File: src/rtl/seq_multiplier_if.sv
// Start/busy/done handshake bundle between the calculator control FSM and the
// iterative multiplier.
interface seq_multiplier_if #(
  parameter int A_W = 10,
  parameter int B_W = 10,
  parameter int P_W = 20
);
  logic           start;
  logic           signed_mode;
  logic [A_W-1:0] a;
  logic [B_W-1:0] b;
  logic           busy;
  logic           done;
  logic [P_W-1:0] product;
  logic           overflow;

  modport master (
    output start, signed_mode, a, b,
    input  busy, done, product, overflow
  );

  modport slave (
    input  start, signed_mode, a, b,
    output busy, done, product, overflow
  );
endinterface

File: src/rtl/seq_multiplier.sv
// Radix-2 shift-add multiplier: one multiplier bit per clock on operand
// magnitudes, sign applied at the end, optional truncation with overflow flag.
module seq_multiplier #(
  parameter int A_W = 10,
  parameter int B_W = 10,
  parameter int P_W = 20
) (
  input  logic clk,
  input  logic rst,
  seq_multiplier_if.slave bus
);
  localparam int N     = A_W + B_W;
  localparam int CNT_W = (B_W > 1) ? $clog2(B_W) : 1;
  localparam logic [CNT_W-1:0] LAST = CNT_W'(B_W - 1);

  localparam logic [1:0] IDLE   = 2'd0;
  localparam logic [1:0] RUN    = 2'd1;
  localparam logic [1:0] FINISH = 2'd2;

  logic [1:0]       state;
  logic [N-1:0]     mcand;
  logic [B_W-1:0]   mplier;
  logic [N-1:0]     acc;
  logic             neg;
  logic             sm;
  logic [CNT_W-1:0] cnt;
  logic [P_W-1:0]   product_q;
  logic             ovf_q;
  logic             done_q;

  logic [A_W-1:0]   a_mag;
  logic [B_W-1:0]   b_mag;
  logic [N-1:0]     full;
  logic signed [N-1:0] full_hi;
  logic             ovf;

  // Magnitudes of the most negative values still fit as unsigned A_W/B_W bits.
  always_comb begin
    a_mag = bus.a;
    b_mag = bus.b;
    if (bus.signed_mode && bus.a[A_W-1]) a_mag = -bus.a;
    if (bus.signed_mode && bus.b[B_W-1]) b_mag = -bus.b;
  end

  // Signed fit: every bit from P_W-1 upward must equal the sign bit.
  always_comb begin
    full    = neg ? -acc : acc;
    full_hi = $signed(full) >>> (P_W - 1);
    if (sm) ovf = (full_hi != '0) && (full_hi != '1);
    else    ovf = (full >> P_W) != '0;
  end

  always_ff @(posedge clk) begin
    if (rst) begin
      state     <= IDLE;
      mcand     <= '0;
      mplier    <= '0;
      acc       <= '0;
      neg       <= 1'b0;
      sm        <= 1'b0;
      cnt       <= '0;
      product_q <= '0;
      ovf_q     <= 1'b0;
      done_q    <= 1'b0;
    end else begin
      done_q <= 1'b0;
      case (state)
        IDLE: begin
          if (bus.start) begin
            mcand  <= N'(a_mag);
            mplier <= b_mag;
            acc    <= '0;
            cnt    <= '0;
            sm     <= bus.signed_mode;
            neg    <= bus.signed_mode & (bus.a[A_W-1] ^ bus.b[B_W-1]);
            state  <= RUN;
          end
        end
        RUN: begin
          if (mplier[0]) acc <= acc + mcand;
          mcand  <= mcand << 1;
          mplier <= mplier >> 1;
          cnt    <= cnt + CNT_W'(1);
          if (cnt == LAST) state <= FINISH;
        end
        FINISH: begin
          product_q <= full[P_W-1:0];
          ovf_q     <= ovf;
          done_q    <= 1'b1;
          state     <= IDLE;
        end
        default: state <= IDLE;
      endcase
    end
  end

  assign bus.busy     = (state != IDLE);
  assign bus.done     = done_q;
  assign bus.product  = product_q;
  assign bus.overflow = ovf_q;
endmodule

File: src/flat_wrapper.sv
// flat-port wrapper written by rule: the top's interface ports become plain ports
module seq_multiplier_flat 
#(
  parameter int A_W = 10,
  parameter int B_W = 10,
  parameter int P_W = 20
)
  (clk, rst, bus_start, bus_signed_mode, bus_a, bus_b, bus_busy, bus_done, bus_product, bus_overflow);
  seq_multiplier_if #(.A_W(A_W), .B_W(B_W), .P_W(P_W)) bus_i ();
  input  logic clk;
  input  logic rst;
  input wire logic [$bits(bus_i.start)-1:0] bus_start;
  input wire logic [$bits(bus_i.signed_mode)-1:0] bus_signed_mode;
  input wire logic [$bits(bus_i.a)-1:0] bus_a;
  input wire logic [$bits(bus_i.b)-1:0] bus_b;
  output wire logic [$bits(bus_i.busy)-1:0] bus_busy;
  output wire logic [$bits(bus_i.done)-1:0] bus_done;
  output wire logic [$bits(bus_i.product)-1:0] bus_product;
  output wire logic [$bits(bus_i.overflow)-1:0] bus_overflow;
  assign bus_i.start = bus_start;
  assign bus_i.signed_mode = bus_signed_mode;
  assign bus_i.a = bus_a;
  assign bus_i.b = bus_b;
  assign bus_busy = bus_i.busy;
  assign bus_done = bus_i.done;
  assign bus_product = bus_i.product;
  assign bus_overflow = bus_i.overflow;
  seq_multiplier #(.A_W(A_W), .B_W(B_W), .P_W(P_W)) u_core (.clk(clk), .rst(rst), .bus(bus_i));
endmodule
File: config.mk
export PLATFORM = asap7
export DESIGN_NAME = seq_multiplier_flat
export DESIGN_NICKNAME = d
export VERILOG_FILES = /design/src/rtl/seq_multiplier_if.sv /design/src/rtl/seq_multiplier.sv /design/src/flat_wrapper.sv
export SDC_FILE = /design/constraint.sdc
export NUM_CORES = 1
export LEC_CHECK = 0
export BUFFER_PORTS_ARGS = -buffer_cell BUFx2_ASAP7_75t_R
export CAP_MARGIN = 15
export CORE_MARGIN = 1
export CORE_UTILIZATION = 35
export CORNER = WC
export CTS_BUF_LIST = BUFx4_ASAP7_75t_R BUFx8_ASAP7_75t_R BUFx16f_ASAP7_75t_R
export DETAILED_ROUTE_END_ITERATION = 8
export GPL_TIMING_DRIVEN = 0
export SYNTH_ARGS = -nofsm -noshare
export SYNTH_HDL_FRONTEND = slang
export SYNTH_SLANG_ARGS = --single-unit
export TNS_END_PERCENT = 1
File: constraint.sdc
# times in ps, capacitances in fF
create_clock -name clk -period 705 [get_ports clk]
set_input_delay 70.5 -clock clk [delete_from_list [all_inputs] [get_ports clk]]
set_output_delay 70.5 -clock clk [all_outputs]
set_load 3 [all_outputs]
=== Word level (Yosys, flattened, before mapping) ===
Index checks and enable logic that the tools add are counted.

* Reduce and logical (&&, ||, !) cells: 10
* Add/sub/neg operators: 5
* Muxes and demuxes: 17
* Equality and inequality tests: 7
* Bitwise logic cells: 2

{| class="wikitable"
|+ Operators with widths
! operator !! number
|-
| 20-bit 2-to-1 mux || 4
|-
| 20-bit case mux with 2 select lines || 2
|-
| 10-bit 2-to-1 mux || 3
|-
| 20-bit adder || 1
|-
| 20-bit != test, second input constant || 1
|-
| 10-bit negator || 2
|-
| 20-bit negator || 1
|-
| 10-bit case mux with 2 select lines || 1
|-
| 4-bit case mux with 2 select lines || 1
|-
| 2-bit AND reduction || 3
|-
| 4-bit by 1-bit adder with 4-bit output, second input constant || 1
|-
| 4-bit == test, second input constant || 1
|-
| 2-bit 2-to-1 mux || 2
|-
| 4-bit 2-to-1 mux || 1
|-
| 2-bit by 1-bit != test with 1-bit output, second input constant || 2
|-
| 2-bit case mux with 2 select lines || 1
|-
| 2-bit nonzero test || 2
|-
| 1-bit logical AND || 3
|-
| 3-bit AND reduction || 1
|-
| 2-bit by 1-bit == test with 1-bit output, second input constant || 1
|-
| 2-bit == test, second input constant || 1
|-
| 2-bit zero test || 1
|-
| 1-bit 2-to-1 mux || 2
|-
| 2-bit != test, second input constant || 1
|-
| other kinds (2) || 2
|}

* Register bits after elaboration: 80

=== Longest topological paths before layout ===
Gate-level depths: netlist of the first run.

* Depth in word-level cells: 5
* Gate-level depth with buffers: 11

=== Worst setup path before layout of the first run ===
OpenSTA, ideal clock, no wires.

* Kind: reg2reg
* Start point: reg u_core.acc[0]
* End point: reg u_core.acc[16]
* Setup slack: 149.1 ps
* Arrival: 527.2 ps
* Period minus slack after synthesis: 555.9 ps
* Stages on the path, launching flop included: 12
* Data required time: 676.3 ps
* Cell sequence: DFFHQNx1 BUFx3 NOR2x1 FAx1 MAJx2 MAJx2 OA211x2 OA221x2 OA21x2 XOR2x2 AND3x1 AO21x1

* Word-level cells in the longest chain between the ends: 3

{| class="wikitable"
|+ Ends and longest elaborated chain
! element !! RTL line !! source
|-
| start: declaration || seq_multiplier.sv:23 || <nowiki>logic [N-1:0] acc;</nowiki>
|-
| start signal: assignment || seq_multiplier.sv:80 || <nowiki>if (mplier[0]) acc <= acc + mcand;</nowiki>
|-
| 20-bit adder || seq_multiplier.sv:80 ||
|-
| 20-bit 2-to-1 mux || seq_multiplier.sv:80 ||
|-
| 20-bit case mux with 2 select lines || seq_multiplier.sv:67 || <nowiki>case (state)</nowiki>
|}

Every way passes these cells. The select of a mux whose other input is x is not followed.
A chain may end at the register's enable or synchronous reset.

=== Final worst setup path of the first run ===
* Start point: reg u_core.mcand[1]
* End point: reg u_core.acc[16]

* Word-level cells in the longest chain between the ends: 3

{| class="wikitable"
|+ Ends and longest elaborated chain
! element !! RTL line !! source
|-
| start: declaration || seq_multiplier.sv:21 || <nowiki>logic [N-1:0] mcand;</nowiki>
|-
| start signal: assignment || seq_multiplier.sv:70 || <nowiki>mcand <= N'(a_mag);</nowiki>
|-
| start signal: assignment || seq_multiplier.sv:81 || <nowiki>mcand <= mcand << 1;</nowiki>
|-
| 20-bit adder || seq_multiplier.sv:80 ||
|-
| 20-bit 2-to-1 mux || seq_multiplier.sv:80 ||
|-
| 20-bit case mux with 2 select lines || seq_multiplier.sv:67 ||
|}

Every way passes these cells. The select of a mux whose other input is x is not followed.

==> metrics.log, run 1 <==
[metrics] endpoint type of the worst setup path: flip-flop
[metrics] worst hold margin: 15.5 ps
[metrics] crit start category: flip-flop
[metrics] critical path's most frequent cell: MAJx2
[metrics] core area: 222 um2
[metrics] x dimension of the die: roughly 17 um
[metrics] share of layout cells above drive strength 1: between 50% and 60%
[metrics] overall fraction of global-route tracks in use: ~6.5%
[metrics] clock buffer depth: 2
[metrics] CP endpoint: u_core.acc[16]
[metrics] critical-path cell list: INVx1, FAx1, MAJx2, MAJx2, OA211x2, OA221x2, OA21x2, XOR2x2, AND3x1, AO21x1
[metrics] clk_skew: between 7 and 8 ps
[metrics] drc violations: 0
[metrics] run status: finished clean
[metrics] total negative setup slack: 0 ps
[metrics] dominant synthesized flop cell: DFFHQNx1
[metrics] total CTS buffers: 9
[metrics] DRC violation total after the first TritonRoute iteration: between 100 and 150
[metrics] hold buffer count at CTS: 0
[metrics] library cell used as clock root buffer: BUFx4
[metrics] dominant cells by area after synthesis: DFFHQNx1, XOR2x2, AO21x1, BUFx2, XNOR2x2
[metrics] Pins Over Slew Limit: 0
[metrics] library cell with the highest instance count after synthesis: DFFHQNx1
[metrics] number of filler instances in the final layout: approximately 1100
[metrics] vias after detailed routing: 5456
[metrics] P&R area growth vs syn: 10.2%
[metrics] clock insertion delay at the later pin of the skew report: about 95 ps
[metrics] Max IR drop VDD: about 1.1 mV
[metrics] DRT Pass-1 Iters: 4
[metrics] Required @ worst endpoint: 778 ps
[metrics] Detailed Place HPWL: 1.21 mm
[metrics] post-detailed-route count of antenna-violating nets: 0
[metrics] number of clock sinks seen by CTS: 78
[metrics] synthesized instance count: slightly above 600
[metrics] M4 layer wire length in the routed design: 92 um
[metrics] I/O pin count: 47
[metrics] Worst Hold Path Cells: 3
[metrics] largest net degree at the start of global routing: 14
[metrics] measured slew at the worst slew-check pin: between 100 and 150 ps
[metrics] terminus of the critical flop-to-flop path: u_core.acc[16]
[metrics] Die Height: roughly 17 um
[metrics] vias in the first global route: between 5000 and 6000
[metrics] drt via density: 6.91
[metrics] # Max-Cap Violations: 0
[metrics] data arrival time of the critical path: about 660 ps
[metrics] nets in the synthesized netlist: approximately 650
[metrics] cell type with the highest aggregate area in the netlist: DFFHQNx1
[metrics] final routed wirelength across all metal layers: ~1.5 mm
[metrics] path depth of the worst reg2reg path: 10
[metrics] remaining global-route overflow: 0
[metrics] detail-routed net length per standard cell: 1.93 um
[metrics] Syn. warnings: 1
[metrics] CP max-delay cell: DFFHQNx1
[metrics] total power: roughly 0.27 mW
[metrics] Async SR Flop Fraction: 0%
[metrics] leading cell types by count after synthesis: DFFHQNx1, BUFx2, AO21x1
[metrics] critical-path maximum fanout: 4
[metrics] max incr delay on CP: 103 ps
[metrics] CTS tree: built
[metrics] worst slew slack as a fraction of its limit: 64.2%
[metrics] floorplan die area: 289 um2
[metrics] RSZ-0062 raised after global routing: false
[metrics] number of flip-flops and latches in the synthesized netlist: 78
[metrics] proportion of netlist area held by the largest area contributor: between 20% and 30%
[metrics] Crit. Startpoint: u_core.mcand[1]
[metrics] # rows: 55
[metrics] Layout Utilization: about 40%
[metrics] M3 wirelength from detailed routing: between 700 and 800 um
[metrics] number of antenna repair diodes: 0
[metrics] total power density per cell area: 3100 nW/um2
[metrics] maximum achievable frequency: 1710 MHz
[metrics] number of nets in the layout: 700
[metrics] least setup slack across all paths after layout: 119 ps
[metrics] average cell area after synthesis: around 0.13 um2
[metrics] flop-to-flop setup slack: ~120 ps
[metrics] M2 Wirelength: 682 um
[metrics] post-synth cell types: 39
[metrics] worst slack at placement: about 120 ps
[metrics] register clock-pin slew on the reported worst setup and hold paths: about 40 ps
[metrics] highest metal layer used by the detailed router: M5
[metrics] cells resized by post-CTS repair: 0
[metrics] Final Wtd Congestion: around 0.56
[metrics] part of the Yosys area used for sequential elements: about 29%
[metrics] input/output buffers: 41
[metrics] Final Setup Violations: 0
[metrics] first-pass GRT wire length: ~2.4 mm
[metrics] worst setup path class: flip-flop to flip-flop
[metrics] clock period minus worst slack: ~590 ps
[metrics] classification of the worst-slack hold path: primary input to flip-flop
[metrics] Post-CTS Setup Bufs: 0
[metrics] number of failing hold endpoints at the final stage: 0
[metrics] final cycle utilization of the critical path: 83.1%
[metrics] worst reg2reg startpoint: u_core.mcand[1]
[metrics] effective utilization at floorplan: 35.4%
[metrics] leakage power: 1210 nW
[metrics] area of the mapped netlist: approximately 80 um2
[metrics] level count of the clock H-tree: 3
[routing by layer]
layer / global-route usage (%) / vias up
M7: 0 / -
M3: 12.6 / 200
M1: - / 2206
M4: 1.72 / 30
M2: 15.9 / 3020
M5: 1.54 / 0
M6: 0 / 0
[layout make-up]
type                    instances  area (um2)  share of cell area, %
plain buffers                  79        6.20                   7.14
clock buffers                  12        1.52                   1.75
clock inverters                 4       0.321                  0.370
inverters                      43        1.88                   2.17
multi-input cells             422        47.8                   55.2
flip-flops and latches         78        22.7                   26.2
well taps                     110        3.21                   3.70
tie cells                       1      0.0437                 0.0504
repair buffers                 41        2.99                   3.45
[critical path: cells and delay by family (launching register included)]
family / cells / cell delay, ps
compound gates: 4 / 180
xor+xnor: 1 / 54
fa+ha+maj: 3 / 150
buf+inv: 1 / 40
flops: 1 / 103
simple gates: 1 / 37
[logic make-up after synthesis]
logic type	after synthesis	share of synthesized area [%]
fa+ha+maj	18	3.09
other cells	1	0.0556
simple gates	146	16.8
flops	78	28.9
compound gates	189	26.8
xor+xnor	69	14.1
buf+inv	122	10.3
[flip-flops by register name, indices dropped and copies added, names as in the netlist]
register	flops
u_core.acc	20
u_core.cnt	4
u_core.state	2
u_core.bus.done	1
u_core.mcand	20
u_core.bus.product	20
u_core.neg	1
u_core.mplier	10
[worst min-delay path by stage]
stage | start | to | slack, ps
6_report | bus_a[0] | u_core.mcand[0] | 16
4_1_cts | bus_a[0] | u_core.mcand[0] | 11
5_1_grt | bus_a[0] | u_core.mcand[0] | 8
3_5_place_dp | u_core.mcand[19] | u_core.mcand[19] | 82
2_1_floorplan | bus_a[0] | u_core.mcand[0] | 79
3_3_place_gp | u_core.mcand[19] | u_core.mcand[19] | 82
[cell usage in the layout, fill, tap and decap left out, types with 4 or more instances in the layout]
master / count
AND2x2: 25
AND3x1: 28
AO21x1: 62
AO32x1: 4
BUFx2: 108
BUFx3: 6
BUFx4: 10
DFFHQNx1: 78
INVx1: 43
MAJx2: 17
NAND2x1: 10
NOR2x1: 20
OA211x2: 29
OA21x2: 35
OA22x2: 5
OAI21x1: 18
OAI22x1: 29
OR2x2: 27
OR3x1: 21
OR4x1: 7
XNOR2x1: 4
XNOR2x2: 29
XOR2x2: 36
[per-stage QoR]
stage               area, um2  cells
finish                   86.7    790
global route             86.7    790
CTS                      86.7    790
detailed placement       84.9    774
global placement         84.9    774
floorplan                78.7    623
[power by group]
group,internal [mW],switching (mW)
clock,0.0332,0.0373
combinational,0.0418,0.0411
sequential,0.111,0.00295
total,0.186,0.0814
Note: power is estimated with default switching activity, not from simulation.
==> inputs of run 2 (changes only) <==
==> constraint.sdc (replaced) <==
# times in ps, capacitances in fF
create_clock -name clk -period 567 [get_ports clk]
set_input_delay 56.7 -clock clk [delete_from_list [all_inputs] [get_ports clk]]
set_output_delay 56.7 -clock clk [all_outputs]
set_load 3 [all_outputs]
==> metrics.log, run 2 (synthesis gave the netlist of run 1 again) <==
[metrics] run status: finished, violations left
[metrics] failing checks: setup timing
[metrics] CP endpoint: u_core.acc[16]
[metrics] worst slack at placement: -15.4 ps
[metrics] cell total after placement: slightly below 800
[metrics] M3 wirelength from detailed routing: just over 700 um
[metrics] post-detailed-route count of antenna-violating nets: 0
[metrics] x dimension of the die: between 15 and 20 um
[metrics] P&R area growth vs syn: 11.4%
[metrics] final cycle utilization of the critical path: 101%
[metrics] CTS tree: built
[metrics] RSZ-0062 raised after global routing: true
[metrics] final routed wirelength across all metal layers: around 1.5 mm
[metrics] library cell used as clock root buffer: BUFx4
[metrics] I/O pin count: 47
[metrics] worst hold margin: about 20 ps
[metrics] crit start category: flip-flop
[metrics] terminus of the critical flop-to-flop path: u_core.acc[16]
[metrics] worst slew slack as a fraction of its limit: 64.5%
[metrics] M2 Wirelength: 674 um
[metrics] number of antenna repair diodes: 0
[metrics] vias after detailed routing: between 5000 and 6000
[metrics] number of clock sinks seen by CTS: roughly 80
[metrics] vias in the first global route: between 5000 and 6000
[metrics] floorplan die area: 289 um2
[metrics] input/output buffers: 41
[metrics] clock period minus worst slack: around 570 ps
[metrics] Pins Over Slew Limit: 0
[metrics] detail-routed net length per standard cell: 1.91 um
[metrics] # Max-Cap Violations: 0
[metrics] Detailed Place HPWL: 1.21 mm
[metrics] critical-path maximum fanout: 4
[metrics] Final Wtd Congestion: about 0.56
[metrics] drc violations: 0
[metrics] DRC violation total after the first TritonRoute iteration: around 110
[metrics] total power: about 0.34 mW
[metrics] remaining global-route overflow: 0
[metrics] Crit. Startpoint: u_core.acc[0]
[metrics] leakage power: 1230 nW
[metrics] M4 layer wire length in the routed design: slightly above 100 um
[metrics] Die Height: between 15 and 20 um
[metrics] effective utilization at floorplan: between 30% and 40%
[metrics] overall fraction of global-route tracks in use: 6.53%
[metrics] number of nets in the layout: 708
[metrics] most used cells in the layout excluding fill and tap cells: BUFx2, DFFHQNx1, AO21x1
[metrics] number of failing hold endpoints at the final stage: 0
[metrics] flop-to-flop setup slack: -3 ps
[metrics] most frequent standard cell in the layout excluding fill and tap cells: BUFx2
[metrics] share of layout cells above drive strength 1: ~52%
[metrics] total negative setup slack: -3.00 ps
[metrics] # rows: between 50 and 60
[metrics] Max IR drop VDD: approximately 1.4 mV
[metrics] measured slew at the worst slew-check pin: around 110 ps
[metrics] largest net degree at the start of global routing: 14
[metrics] worst reg2reg startpoint: u_core.acc[0]
[metrics] data arrival time of the critical path: about 640 ps
[metrics] total CTS buffers: 9
[metrics] worst setup path class: flip-flop to flip-flop
[metrics] first-pass GRT wire length: ~2.4 mm
[metrics] endpoint type of the worst setup path: flip-flop
[metrics] clock buffer depth: 2
[metrics] DRT Pass-1 Iters: 3
[metrics] classification of the worst-slack hold path: primary input to flip-flop
[metrics] least setup slack across all paths after layout: -3.00 ps
[metrics] core area: between 200 and 250 um2
[metrics] clock insertion delay at the later pin of the skew report: 96 ps
[metrics] total power density per cell area: 3830 nW/um2
[metrics] path depth of the worst reg2reg path: 11
[metrics] clk_skew: around 7.9 ps
[metrics] level count of the clock H-tree: 3
[metrics] maximum achievable frequency: roughly 1800 MHz
[metrics] drt via density: 6.87
[metrics] Required @ worst endpoint: around 640 ps
[metrics] Final Setup Violations: 1
[metrics] non-filler cells, final: 798
[metrics] register clock-pin slew on the reported worst setup and hold paths: 41 ps
==> run 2: report_power, final <==
group / internal, mW / switching, mW / leakage (nW)
combinational: 0.0532 / 0.0516 / 995
sequential: 0.138 / 0.00360 / 201
clock: 0.0413 / 0.0465 / 31.8
total: 0.232 / 0.102 / 1230
==> run 2: critical path, stage by stage, from the launching register on <==
cell	delay, ps
DFFHQNx1	86
BUFx6f	35
NOR2x2	15
FAx1	38
MAJx2	57
MAJx2	49
OA211x2	56
OA221x2	60
OA21x2	38
XOR2x2	53
AND3x1	37
AO21x1	25
==> run 2: layout make-up <==
type | count | area (um2)
fillers | 1111 | 134
multi-input cells | 422 | 48.1
flip-flops and latches | 78 | 22.7
plain buffers | 79 | 6.25
repair buffers | 49 | 3.60
well taps | 110 | 3.21
inverters | 43 | 1.90
clock buffers | 12 | 1.52
clock inverters | 4 | 0.321
tie cells | 1 | 0.0437
==> run 2: metal layers <==
| metal | part of all wire [%] | GRT usage, % |
|---|---|---|
| M2 | 44 | 16.0 |
| M3 | 47 | 12.6 |
| M4 | 6.7 | 1.72 |
| M5 | 2.0 | 1.54 |
| M6 | 0 | 0 |
| M7 | 0 | 0 |
==> run 2: what timing repair did <==
action / 4_1_cts / 5_1_grt
gates resized for setup: 3 / 2
hold endpoints to repair: 1 / 0
setup buffers: 4 / 3
endpoints found under the setup margin: 2 / 3
pin swaps: 4 / 7
hold buffers: 1 / 0
==> run 2: per-stage QoR <==
stage / util (%) / instance area [um2]
2_1_floorplan: - / 78.7
3_5_place_dp: 38.2 / 84.9
5_1_grt: 39.5 / 87.7
3_3_place_gp: 38.2 / 84.9
6_report: 39.5 / 87.7
4_1_cts: 39.3 / 87.2
==> run 2: worst min path at each step <==
stage	startpoint	to	slack, ps	cells after the start
finish	rst	u_core.mcand[0]	20	2
global route	rst	u_core.mcand[0]	11	2
CTS	rst	u_core.mcand[0]	14	2
detailed placement	u_core.mcand[19]	u_core.mcand[19]	82	1
global placement	u_core.mcand[19]	u_core.mcand[19]	82	1
floorplan	bus_a[0]	u_core.mcand[0]	65	2
==> inputs of run 3 (changes only) <==
--- a/config.mk
+++ b/config.mk
@@ -13,6 +13,8 @@
 export CTS_BUF_LIST = BUFx4_ASAP7_75t_R BUFx8_ASAP7_75t_R BUFx16f_ASAP7_75t_R
 export DETAILED_ROUTE_END_ITERATION = 8
 export GPL_TIMING_DRIVEN = 0
+export MAX_ROUTING_LAYER = M5
+export REMOVE_ABC_BUFFERS = 1
 export SYNTH_ARGS = -nofsm -noshare
 export SYNTH_HDL_FRONTEND = slang
 export SYNTH_SLANG_ARGS = --single-unit
==> metrics.log, run 3 (synthesis gave the netlist of run 1 again) <==
[metrics] # rows: 55
[metrics] P&R area growth vs syn: 4.87%
[metrics] most frequent standard cell in the layout excluding fill and tap cells: DFFHQNx1
[metrics] total power: roughly 0.34 mW
[metrics] number of nets in the layout: 635
[metrics] run status: finished clean
[metrics] remaining global-route overflow: 0
[metrics] cell area after layout: 82.5 um2
[metrics] total negative setup slack: 0 ps
[metrics] drc violations: 0
[metrics] DRT Pass-1 Iters: 4
[metrics] data arrival time of the critical path: approximately 640 ps
[metrics] x dimension of the die: 17.0 um
[metrics] Final Setup Violations: 0
[metrics] floorplan die area: 289 um2
[metrics] DRC violation total after the first TritonRoute iteration: between 100 and 150
[metrics] crit start category: flip-flop
[metrics] I/O pin count: 47
[metrics] vias after detailed routing: a little over 5000
[metrics] first-pass GRT wire length: roughly 2.2 mm
[metrics] # Max-Cap Violations: 0
[metrics] worst slack at placement: -194 ps
[metrics] CTS tree: built
[metrics] register clock-pin slew on the reported worst setup and hold paths: roughly 38 ps
[metrics] clock buffer depth: 2
[metrics] Required @ worst endpoint: roughly 640 ps
[metrics] Pins Over Slew Limit: 0
[metrics] M3 wirelength from detailed routing: approximately 650 um
[metrics] level count of the clock H-tree: 3
[metrics] number of antenna repair diodes: 0
[metrics] M4 layer wire length in the routed design: ~70 um
[metrics] overall fraction of global-route tracks in use: around 7.6%
[metrics] RSZ-0062 raised after global routing: true
[metrics] total CTS buffers: 9
[metrics] largest net degree at the start of global routing: 28
[metrics] non-filler cells, final: between 700 and 800
[metrics] total power density per cell area: 4070 nW/um2
[metrics] worst hold margin: 8.41 ps
[metrics] Final Wtd Congestion: just under 0.6
[metrics] core area: about 220 um2
[metrics] vias in the first global route: about 4800
[metrics] final routed wirelength across all metal layers: 1.36 mm
[metrics] Post-DP Area: between 70 and 80 um2
[metrics] number of failing hold endpoints at the final stage: 0
[metrics] least setup slack across all paths after layout: 1.96 ps
[metrics] Detailed Place HPWL: 1.03 mm
[metrics] detail-routed net length per standard cell: 1.88 um
[metrics] measured slew at the worst slew-check pin: between 200 and 300 ps
[metrics] Max IR drop VDD: 1.15 mV
[metrics] final cycle utilization of the critical path: around 100%
[metrics] Die Height: ~17 um
[metrics] library cell used as clock root buffer: BUFx4
[metrics] input/output buffers: between 40 and 50
[metrics] drt via density: ~7.0
[metrics] effective utilization at floorplan: between 30% and 40%
[metrics] worst setup path class: flip-flop to flip-flop
[metrics] post-detailed-route count of antenna-violating nets: 0
[metrics] cell total after placement: 702
[metrics] clock insertion delay at the later pin of the skew report: about 94 ps
[metrics] leakage power: about 1100 nW
[metrics] number of clock sinks seen by CTS: 78
[metrics] maximum achievable frequency: ~1800 MHz
[metrics] worst slew slack as a fraction of its limit: 11.5%
[metrics] share of layout cells above drive strength 1: ~48%
[metrics] M2 Wirelength: 584 um
[metrics] classification of the worst-slack hold path: primary input to flip-flop
[metrics] Layout Utilization: around 37%
[metrics] clock period minus worst slack: around 570 ps
[metrics] critical-path maximum fanout: 4
[metrics] clk_skew: 6.75 ps
[metrics] most used cells in the layout excluding fill and tap cells: DFFHQNx1, AO21x1, BUFx2
[metrics] endpoint type of the worst setup path: flip-flop
## run 3: changes by cell type in the layout (fill, tap and decap cells not counted), sizes merged
cell	delta
BUF	-72
INV	-3
## run 3: power by group
| part | internal, mW | total (mW) | leakage (nW) | switching [mW] |
|---|---|---|---|---|
| logic | 0.0479 | 0.0861 | 872 | 0.0374 |
| clock network | 0.0507 | 0.0949 | 36.7 | 0.0441 |
| registers | 0.139 | 0.155 | 204 | 0.0157 |
| total | 0.237 | 0.336 | 1110 | 0.0973 |
## run 3: final cells by class
type                    instances  area (um2)
inverters                      43        1.91
tie cells                       1      0.0437
well taps                     110        3.21
multi-input cells             422        48.1
clock buffers                  13        1.91
clock inverters                 1      0.0729
fillers                      1033         140
repair buffers                 55        4.43
flip-flops and latches         78        22.8
## run 3: worst paths after layout
path | slack [ps] | cells after the start | endpoint | start
hold reg to reg | 85 | 1 | u_core.mcand[19] | u_core.mcand[19]
setup / recovery | 2 | 10 | u_core.acc[16] | u_core.mcand[0]
setup reg to reg | 2 | 10 | u_core.acc[16] | u_core.mcand[0]
hold / removal | 8 | 2 | u_core.acc[0] | rst
## run 3: timing repair
action,4_1_cts,5_1_grt
endpoints found under the setup margin,49,8
setup buffers,6,0
endpoints found under the hold margin,1,0
cloned,0,0
pin swaps,1,0
resized for setup,8,6
hold buffers,1,0
## run 3: worst max-delay path, stage by stage, from the launching register on
cell and delay, ps:
DFFHQNx1 102, NOR2x1 30, FAx1 40, MAJx2 53
MAJx2 51, OA211x2 56, OA221x2 59, OA21x2 40
XOR2x2 52, AND3x1 37, AO21x1 24
## run 3: per-layer routing
metal | global-route usage (%) | part of all wire (%)
M4 | 1.54 | 5.2
M6 | - | 0
M2 | 13.3 | 43
M5 | 2.01 | 3.7
M7 | - | 0
M3 | 11.7 | 48
